$ cat src/rtl/rock_ramp_scheduler_pkg.sv
// Shared types and constants for the rocking ramp scheduler: level width,
// default pacing, FSM state encoding and the work-ordering rule.
package rock_pkg;

  localparam int LVL_W          = 3;
  localparam int LVL_MAX        = (1 << LVL_W) - 1;
  localparam int STEP_TICKS_DEF = 4;
  localparam int HOLD_TICKS_DEF = 8;

  typedef logic [LVL_W-1:0] lvl_t;

  typedef enum logic [2:0] {
    ST_IDLE   = 3'd0,
    ST_AMP_DN = 3'd1,
    ST_FREQ   = 3'd2,
    ST_AMP_UP = 3'd3,
    ST_HOLD   = 3'd4,
    ST_STOP   = 3'd5
  } state_e;

  // Amplitude is lowered before any frequency change and raised after it,
  // so the cradle never rocks at a new frequency with a higher amplitude.
  function automatic state_e first_work(lvl_t tgt_amp, lvl_t tgt_freq,
                                        lvl_t cur_amp, lvl_t cur_freq);
    state_e nxt;
    if (tgt_amp < cur_amp)        nxt = ST_AMP_DN;
    else if (tgt_freq != cur_freq) nxt = ST_FREQ;
    else if (tgt_amp > cur_amp)   nxt = ST_AMP_UP;
    else                          nxt = ST_HOLD;
    return nxt;
  endfunction

endpackage

$ cat src/rtl/rock_ramp_scheduler_if.sv
// Target handshake between the rocking controller (master) and the scheduler (slave).
interface rock_ramp_scheduler_if;

  // A target transfers on a clock edge where tgt_valid and tgt_ready are both
  // high; the master holds tgt_valid/tgt_amp/tgt_freq stable until then, and
  // tgt_valid while tgt_ready is low has no effect.
  logic              tgt_valid;
  rock_pkg::lvl_t    tgt_amp;
  rock_pkg::lvl_t    tgt_freq;
  logic              tgt_ready;

  modport master (output tgt_valid, output tgt_amp, output tgt_freq, input tgt_ready);
  modport slave  (input tgt_valid, input tgt_amp, input tgt_freq, output tgt_ready);

endinterface

$ cat src/rtl/rock_ramp_scheduler_step_timer.sv
// Tick-qualified counter: done fires on the TERM-th enabled cycle since the last
// clear or done, and the count restarts from zero on that same edge.
module step_timer #(
  parameter int TERM = 4
) (
  input  logic clk,
  input  logic reset,
  input  logic clr,
  input  logic en,
  output logic done
);

  localparam int            CW   = (TERM > 1) ? $clog2(TERM) : 1;
  localparam logic [CW-1:0] LAST = CW'(TERM - 1);

  logic [CW-1:0] cnt_q;
  logic [CW-1:0] cnt_d;

  assign done = en && (cnt_q == LAST);

  always_comb begin
    cnt_d = cnt_q;
    if (clr || done) cnt_d = '0;
    else if (en)     cnt_d = cnt_q + 1'b1;
  end

  always_ff @(posedge clk or posedge reset) begin
    if (reset) cnt_q <= '0;
    else       cnt_q <= cnt_d;
  end

endmodule

$ cat src/rtl/rock_ramp_scheduler.sv
// Slews applied amplitude/frequency levels one step at a time toward an accepted
// target, and ramps both to zero (parking there) while a fault is present.
module rock_ramp_scheduler
  import rock_pkg::*;
#(
  parameter int STEP_TICKS = STEP_TICKS_DEF,
  parameter int HOLD_TICKS = HOLD_TICKS_DEF
) (
  input  logic                  clk,
  input  logic                  reset,
  input  logic                  tick,
  input  logic                  fault,
  rock_ramp_scheduler_if.slave  tgt,
  output lvl_t                  amp_out,
  output lvl_t                  freq_out,
  output logic                  busy,
  output logic                  parked,
  output state_e                dbg_state
);

  state_e state_q, state_d;
  lvl_t   amp_q, amp_d;
  lvl_t   freq_q, freq_d;
  lvl_t   tamp_q, tamp_d;
  lvl_t   tfreq_q, tfreq_d;
  logic   ready_q, ready_d;
  logic   busy_q, busy_d;
  logic   parked_q, parked_d;

  logic fault_preempt;
  logic stepping;
  logic step_en, step_done, step_clr;
  logic hold_en, hold_done, hold_clr;

  // A fault already being serviced must not freeze the ramp-down it started.
  assign fault_preempt = fault && (state_q != ST_STOP);
  assign stepping      = (state_q == ST_AMP_DN) || (state_q == ST_FREQ) ||
                         (state_q == ST_AMP_UP) ||
                         ((state_q == ST_STOP) && ((amp_q != '0) || (freq_q != '0)));
  assign step_en       = tick && !fault_preempt && stepping;
  assign hold_en       = tick && !fault_preempt && (state_q == ST_HOLD);
  assign step_clr      = (state_d != state_q);
  assign hold_clr      = (state_q != ST_HOLD);

  step_timer #(.TERM(STEP_TICKS)) u_step_timer (
    .clk   (clk),
    .reset (reset),
    .clr   (step_clr),
    .en    (step_en),
    .done  (step_done)
  );

  step_timer #(.TERM(HOLD_TICKS)) u_hold_timer (
    .clk   (clk),
    .reset (reset),
    .clr   (hold_clr),
    .en    (hold_en),
    .done  (hold_done)
  );

  always_comb begin
    state_d = state_q;
    amp_d   = amp_q;
    freq_d  = freq_q;
    tamp_d  = tamp_q;
    tfreq_d = tfreq_q;
    if (fault_preempt) begin
      state_d = ST_STOP;
      tamp_d  = '0;
      tfreq_d = '0;
    end else begin
      unique case (state_q)
        ST_IDLE: begin
          if (tgt.tgt_valid && ready_q) begin
            tamp_d  = tgt.tgt_amp;
            tfreq_d = tgt.tgt_freq;
            state_d = first_work(tgt.tgt_amp, tgt.tgt_freq, amp_q, freq_q);
          end
        end
        ST_AMP_DN: begin
          if (step_done) begin
            amp_d = amp_q - 1'b1;
            if (amp_d == tamp_q) state_d = first_work(tamp_q, tfreq_q, amp_d, freq_q);
          end
        end
        ST_FREQ: begin
          if (step_done) begin
            freq_d = (tfreq_q > freq_q) ? freq_q + 1'b1 : freq_q - 1'b1;
            if (freq_d == tfreq_q) state_d = first_work(tamp_q, tfreq_q, amp_q, freq_d);
          end
        end
        ST_AMP_UP: begin
          if (step_done) begin
            amp_d = (amp_q == lvl_t'(LVL_MAX)) ? amp_q : amp_q + 1'b1;
            if (amp_d == tamp_q) state_d = ST_HOLD;
          end
        end
        ST_HOLD: begin
          if (hold_done) state_d = ST_IDLE;
        end
        ST_STOP: begin
          if (step_done) begin
            if (amp_q != '0) amp_d  = amp_q - 1'b1;
            else             freq_d = freq_q - 1'b1;
          end
          // Leave only once fully ramped down and the fault has cleared.
          if (!fault && (amp_d == '0) && (freq_d == '0)) state_d = ST_IDLE;
        end
        default: state_d = ST_IDLE;
      endcase
    end

    ready_d  = (state_d == ST_IDLE);
    parked_d = (state_d == ST_STOP) && (amp_d == '0) && (freq_d == '0) && fault;
    busy_d   = (state_d != ST_IDLE) && !parked_d;
  end

  always_ff @(posedge clk or posedge reset) begin
    if (reset) begin
      state_q  <= ST_IDLE;
      amp_q    <= '0;
      freq_q   <= '0;
      tamp_q   <= '0;
      tfreq_q  <= '0;
      ready_q  <= 1'b1;
      busy_q   <= 1'b0;
      parked_q <= 1'b0;
    end else begin
      state_q  <= state_d;
      amp_q    <= amp_d;
      freq_q   <= freq_d;
      tamp_q   <= tamp_d;
      tfreq_q  <= tfreq_d;
      ready_q  <= ready_d;
      busy_q   <= busy_d;
      parked_q <= parked_d;
    end
  end

  assign tgt.tgt_ready = ready_q;
  assign amp_out       = amp_q;
  assign freq_out      = freq_q;
  assign busy          = busy_q;
  assign parked        = parked_q;
  assign dbg_state     = state_q;

endmodule

$ cat src/flat_wrapper.sv
// flat-port wrapper written by rule: the top's interface ports become plain ports
module rock_ramp_scheduler_flat import rock_pkg::*;
#(
  parameter int STEP_TICKS = STEP_TICKS_DEF,
  parameter int HOLD_TICKS = HOLD_TICKS_DEF
)
  (clk, reset, tick, fault, amp_out, freq_out, busy, parked, dbg_state, tgt_tgt_valid, tgt_tgt_amp, tgt_tgt_freq, tgt_tgt_ready);
  rock_ramp_scheduler_if tgt_i ();
  input  logic clk;
  input  logic reset;
  input  logic tick;
  input  logic fault;
  output lvl_t amp_out;
  output lvl_t freq_out;
  output logic busy;
  output logic parked;
  output state_e dbg_state;
  input wire logic [$bits(tgt_i.tgt_valid)-1:0] tgt_tgt_valid;
  input wire logic [$bits(tgt_i.tgt_amp)-1:0] tgt_tgt_amp;
  input wire logic [$bits(tgt_i.tgt_freq)-1:0] tgt_tgt_freq;
  output wire logic [$bits(tgt_i.tgt_ready)-1:0] tgt_tgt_ready;
  assign tgt_i.tgt_valid = tgt_tgt_valid;
  assign tgt_i.tgt_amp = tgt_tgt_amp;
  assign tgt_i.tgt_freq = tgt_tgt_freq;
  assign tgt_tgt_ready = tgt_i.tgt_ready;
  rock_ramp_scheduler #(.STEP_TICKS(STEP_TICKS), .HOLD_TICKS(HOLD_TICKS)) u_core (.clk(clk), .reset(reset), .tick(tick), .fault(fault), .tgt(tgt_i), .amp_out(amp_out), .freq_out(freq_out), .busy(busy), .parked(parked), .dbg_state(dbg_state));
endmodule
$ cat config.mk
export PLATFORM = ihp-sg13g2
export DESIGN_NAME = rock_ramp_scheduler_flat
export DESIGN_NICKNAME = d
export VERILOG_FILES = /design/src/rtl/rock_ramp_scheduler_pkg.sv /design/src/rtl/rock_ramp_scheduler_if.sv /design/src/rtl/rock_ramp_scheduler_step_timer.sv /design/src/rtl/rock_ramp_scheduler.sv /design/src/flat_wrapper.sv
export SDC_FILE = /design/constraint.sdc
export NUM_CORES = 1
export LEC_CHECK = 0
export BUFFER_PORTS_ARGS = -buffer_cell sg13g2_buf_2
export CAP_MARGIN = 20
export CORE_ASPECT_RATIO = 0.75
export CORE_MARGIN = 20
export CORE_UTILIZATION = 45
export CTS_CLUSTER_DIAMETER = 60
export DETAILED_ROUTE_END_ITERATION = 10
export GPL_TIMING_DRIVEN = 0
export PLACE_DENSITY = 0.67
export SYNTH_ARGS = -nofsm -noshare
export SYNTH_HDL_FRONTEND = slang
export SYNTH_HIERARCHICAL = 1
export SYNTH_SLANG_ARGS = --single-unit
export TNS_END_PERCENT = 50
$ cat constraint.sdc
create_clock -name clk -period 2.7 [get_ports clk]
set_input_delay 0.27 -clock clk [delete_from_list [all_inputs] [get_ports clk]]
set_output_delay 0.27 -clock clk [all_outputs]
set_load 0.02 [all_outputs]
# == After elaboration in Yosys (flattened, before gate mapping) ==
# Cells that the tools add are included.
# totals
ff_bits,23
inputBits,11
output_inout_bits,12
# op_classes
n_addsub,6
magnitude_cmp,7
eq_ne,18
muxes,47
n_reduce_logical,37
# ops
operator,count
$mux 3,42
$logic_not 3->1,6
$pmux 3 s6,1
$eq 3x3->1 const B,5
$logic_and 1x1->1,14
$gt 3x3->1,4
$ne 3x3->1,4
$add 3x1->3 const B,3
$eq 3x3->1,3
$lt 3x3->1,3
$pmux 3 s3,1
$reduce_bool 3->1,3
$reduce_bool 2->1,4
$eq 3x2->1 const B,2
$logic_or 1x1->1,6
$ne 3x3->1 const B,2
$pmux 3 s2,1
$sub 3x1->3 const B,2
$mux 2,2
$eq 3x1->1 const B,1
$logic_not 1->1,3
$add 2x1->2 const B,1
$eq 2x2->1 const B,1
$reduce_and 2->1,1

# == Logic depth before layout (Yosys ltp) ==
# depth
depth_word,21
ltp_mapped,18
ltp_nobuf,15

# == Modules after synthesis ==
# The synthesis kept the hierarchy.
# modules_own_cells
module,instances,cells_each,area_per_inst_um2,seq_area_each_um2
rock_ramp_scheduler,1,248,3247.4,881.8
step_timer (u_core.u_hold_timer),1,14,246.8,147.0
step_timer (u_core.u_step_timer),1,10,177.8,98.0

# == Worst setup path after synthesis ==
# OpenSTA, ideal clock, no wires.
# synth_timing
path_type,flip-flop to flip-flop
start,reg u_core.amp_q[2] (netlist: u_core/amp_out[2])
end,reg u_core.u_step_timer.cnt_q[1]
arrival_ns,2.075
required_ns,2.582
path_slack_ns,0.507
stages_incl_launch_ff,18
path_buffers,2
path_cell_list,dfrbpq_1 > buf_8 > buf_1 > nor2_1 > and4_1 > nor3_1 > and2_1 > and2_1 > nor2b_1 > a221oi_1 > nor4_1 > a22oi_1 > nor4_1 > nand2_2 > xnor2_1 > nand3_1 > nor2b_1 > mux2_1
# synth_between
elab_chain_cells,18
# synth_lines
element,line,source
"start, declared",rock_ramp_scheduler.sv:22,"lvl_t amp_q, amp_d;"
"start signal, assigned",rock_ramp_scheduler.sv:130,amp_q <= amp_d;
$reduce_bool 3->1 *,rock_ramp_scheduler.sv:39,((state_q == ST_STOP) && ((amp_q != '0) || (freq_q != '0)));
$logic_or 1x1->1 *,rock_ramp_scheduler.sv:39,
$logic_and 1x1->1 *,rock_ramp_scheduler.sv:39,
$logic_or 1x1->1 *,rock_ramp_scheduler.sv:38,(state_q == ST_AMP_UP) ||
$logic_and 1x1->1 *,rock_ramp_scheduler.sv:40,assign step_en = tick && !fault_preempt && stepping;
named net u_core.step_en,rock_ramp_scheduler.sv:32,"logic step_en, step_done, step_clr;"
$logic_and 1x1->1 *,rock_ramp_scheduler_step_timer.sv:19,assign done = en && (cnt_q == LAST);
named net u_core.step_done,rock_ramp_scheduler.sv:32,
[6 not listed],n/a,
$mux 3,rock_ramp_scheduler.sv:107,if (!fault && (amp_d == '0) && (freq_d == '0)) state_d = ST_IDLE;
$pmux 3 s6 *,rock_ramp_scheduler.sv:72,unique case (state_q)
$mux 3 *,rock_ramp_scheduler.sv:67,if (fault_preempt) begin
named net u_core.state_d[0],rock_ramp_scheduler.sv:21,"state_e state_q, state_d;"
$ne 3x3->1 *,rock_ramp_scheduler.sv:42,assign step_clr = (state_d != state_q);
named net u_core.step_clr,rock_ramp_scheduler.sv:32,
$logic_or 1x1->1 *,rock_ramp_scheduler_step_timer.sv:23,if (clr || done) cnt_d = '0;
$mux 2 or $reduce_bool 2->1 (tied branches),n/a,
"end signal, assigned",rock_ramp_scheduler_step_timer.sv:29,else cnt_q <= cnt_d;
"end, declared",rock_ramp_scheduler_step_timer.sv:16,logic [CW-1:0] cnt_q;
# Mark *: on every way through the listed nets, which the timed path passes. The rest lies on a longest branch. The select of a mux whose other input is x is not followed.
# A chain may end at the register's enable or synchronous reset.

# == Worst setup path in the final report ==
# Ends and elaborated chain as after synthesis.

==> impl_results.md <==
* Main area contributors after synthesis: sg13g2_dfrbpq_1 (31%), sg13g2_nor2_1 (5.1%), sg13g2_mux2_1 (4.9%), sg13g2_o21ai_1 (4.4%), sg13g2_and2_1 (4.0%)
* Logic pwr share at 47.4%
* Crit. End Element: flop
* Pwr dens at 317.8 nW/um^2
* Boundary pin count at 23
* FF-to-FF Start: u_core/amp_out[2]
* Area delta synth->final at 15.56%
* Die Span Y at 118.2 um
* Ratio of cells with drive above 1 in the final layout at 19.15%
* Flip-flop and latch count after synthesis at 23
* Total number of vias at 2087
* Net count after synthesis at 283
* Sequential area share after synthesis at 30.69%
* Yosys cell types at 33
* Starting density of the core at 49.32%
* Worst Setup Path Type: reg2reg
* Routed WL at 8300 um
* Clock-pin slew on the worst setup and hold paths at 0.05 ns
* Antenna viol nets, final at 0
* Final worst hold slack at 0.3015 ns
* Switching share of power at 34.38%
* Post-synth top area share at 30.69%
* Path class of the lowest-slack min-delay path: in2async
* Clock tree from TritonCTS: done
* Required time reported for the critical path endpoint at 2.78 ns
* Number of input and output port buffers inserted at 22
* Largest net degree at the start of global routing at 9
* Clock sink count at 23
* Placeable core region at 7446 sq um
* Tapcell count at 0
* Startpoint of the worst setup timing path: u_core/amp_out[2]
* Detailed-routing iteration count for the pre-antenna-repair pass at 4
* Setup Slack @ Placement at -0.2809 ns
* Post-placement cell count at 313
* Max-Cap Viols at 0
* Aggregate global-route resource usage at 6.772%
* Final instance count without filler cells at 329
* Pins over their fanout limit at 0
* Worst stage delay on the critical path at 0.20 ns
* Iter 0 DRT Violations at 158
* Tightest Pin Transition at 0.3054 ns
* Static Leakage at 0.2208 uW
* Post-route total power at 1349 uW
* Result of the run: complete, no violations
* Hold Vio Cnt, Final at 0
* Clock insertion delay at the later pin of the skew report at 0.20 ns
* Setup violation total in the final timing report at 0
* RD Place Congestion at 0.4788
* Die Span X at 144.3 um
* DIE AREA at 17060 sq um
* Number of buffers added by the clock tree synthesis step at 5
* DR WL/cell at 25.23 um
* Net total in the final layout at 341
* Global-route wire length before repair at 13280 um
* Top library cells by usage in the layout, fill and taps aside: sg13g2_buf_2 (32), sg13g2_nor2_1 (25), sg13g2_dfrbpq_1 (23)
* Initial antenna violation count at 0
* Nature of the critical path startpoint: flop
* Worst path cell trace: buf_8 > buf_4 > buf_2 > buf_4 > nor2_1 > and4_1 > nor3_2 > and2_1 > and2_1 > nor2b_1 > a21oi_1 > nor4_1 > a22oi_1 > nor2b_1 > nand3_1 > xnor2_1 > nand3_1 > nor2_1 > mux2_1
* Half-perimeter wire length after placement at 6457 um
* Proportion of power drawn by the clock network at 11.2%
* Total gr overflow at 0
* Buffer cell driving the clock tree root: sg13g2_buf_4
* Sequential share of power at 41.4%
* H-tree levels at 2
* Hold bufs inserted after CTS at 0
* Cell Int Power at 885.0 uW
* Number of remaining DRC errors at 0
* Final core occ at 56.99%
* Post-synthesis cell count at 272
* Share of the clock period used by the worst path after layout at 94.70%
* Slew Viols, Final at 0
* Switching power at 463.7 uW
* Number of global-route vias before repair at 2081
* Most common library cell in the layout ignoring fill and taps: sg13g2_buf_2
* Normalized max-slew margin at 87.82%
* Top cell type by total area after synthesis: sg13g2_dfrbpq_1
* Filler Cell Count at 430
* Mean cell area of the mapped netlist at 13.50 sq um
* Std-Cell Rows at 19
* Via density per instance at 6.343
* Combined area of all synthesized cells at 3672 sq um
* Data arrival time of the critical path at 2.64 ns
* Post-route setup slack at 0.1432 ns
* Number of synthesis warnings at 6
* Crit-path slowest cell: sg13g2_dfrbpq_1
* Peak Freq at 0.3911 GHz
* Biggest fanout along the worst timing path at 8
* Largest vdd supply drop at 5541 uV
* Maximum count of clock buffers along a single path at 2
* Final setup skew at 0.002503 ns
* Number of diodes added for antenna fixing at 0
* Time the final worst path needs with I/O delays and setup at 2.557 ns
==> path summary, 6_finish.rpt <==
path | endpoint | slack (ns) | cells after the start
min in group clk | u_core/u_step_timer/cnt_q[0] | 0.33 | 2
setup reg to reg | u_core/u_step_timer/cnt_q[1] | 0.14 | 19
hold / removal | u_core/u_step_timer/cnt_q[1] | 0.30 | 2
hold reg to reg | u_core/u_step_timer/cnt_q[0] | 0.33 | 2
max in group asynchronous | u_core/amp_out[1] | 1.88 | 4
setup / recovery | u_core/u_step_timer/cnt_q[1] | 0.14 | 19
==> timing repair <==
action                     CTS  global route
setup buffers                1             9
setup endpoints to repair    5             4
pin swaps                    2            12
gates cloned                 0             0
gates resized for setup      6            15
==> worst max-delay path: cells and delay by family (launching register included) <==
| kind | cells | cell delay, ns |
|---|---|---|
| AND/OR/NAND/NOR | 11 | 1.34 |
| buffers and inverters | 4 | 0.41 |
| AO/OA/AOI/OAI | 2 | 0.27 |
| flip-flops | 1 | 0.20 |
| XOR/XNOR | 1 | 0.10 |
| multiplexers | 1 | 0.10 |
==> kinds of logic (layout without fill, tap and decap cells) <==
group,Yosys count,count (layout),synth area share (%)
AND/OR/NAND/NOR,131,131,32.46
AO/OA/AOI/OAI,52,52,14.66
buffers and inverters,38,95,10.13
flip-flops,23,23,30.69
XOR/XNOR,18,18,7.115
multiplexers,10,10,4.941
==> power groups by stage <==
stage | combinational, uW | clock, uW | sequential (uW)
2_1_floorplan | 395 | 0 | 590
3_3_place_gp | 557 | 0 | 568
3_5_place_dp | 584 | 0 | 564
4_1_cts | 592 | 157 | 557
5_1_grt | 687 | 172 | 561
6_report | 639 | 152 | 558
==> state kept, by name (all words and copies together) (netlist names) <==
name	count
u_core/tfreq_q	3
u_core/u_hold_timer/cnt_q	3
u_core/freq_out	3
u_core/parked	1
u_core/u_step_timer/cnt_q	2
u_core/tgt.tgt_ready	1
u_core/tamp_q	3
u_core/dbg_state	3
u_core/busy	1
u_core/amp_out	3
==> cell usage after synthesis (all sizes together) <==
cell type and count:
nand2b 11, dfrbpq 23, buf 18, and4 2, a21oi 13, nor4 12
o21ai 18, nand3 11, a22oi 11, and2 16, nor3 9, a21o 4
and3 1, or3 1, xor2 9, nand3b 2, nor2 28, nor2b 15
nand4 2, or2 3, mux2 10, a221oi 6, or4 1, nand2 17
xnor2 9, inv 20
==> per-layer routing <==
| layer | GRT usage (%) | wire length, um | vias to the layer above |
|---|---|---|---|
| Metal1 | - | - | 1064 |
| Metal2 | 16.10 | 4126 | 966 |
| Metal4 | 0 | 229 | 4 |
| Metal5 | 0 | 11 | - |
| Metal3 | 11.56 | 3933 | 53 |
==> through the flow <==
step / instance area, sq um / setup TNS [ns]
floorplan: 3672 / 0
global placement: 3872 / 0
detailed placement: 4010 / -0.6291
CTS: 4111 / 0
global route: 4244 / -0.01332
finish: 4244 / 0
==> cell type report <==
type	count	area [sq um]	share of cell area (%)
Sequential cell	23	1127	26.55
Inverter	20	110.7	2.608
Clock buffer	5	72.58	1.710
Multi-Input combinational cell	211	2206	51.99
Buffer	18	266.7	6.285
Timing Repair Buffer	51	455.4	10.73
Clock inverter	1	5.443	0.1283
No activity file was read; power rests on OpenSTA's default activity.
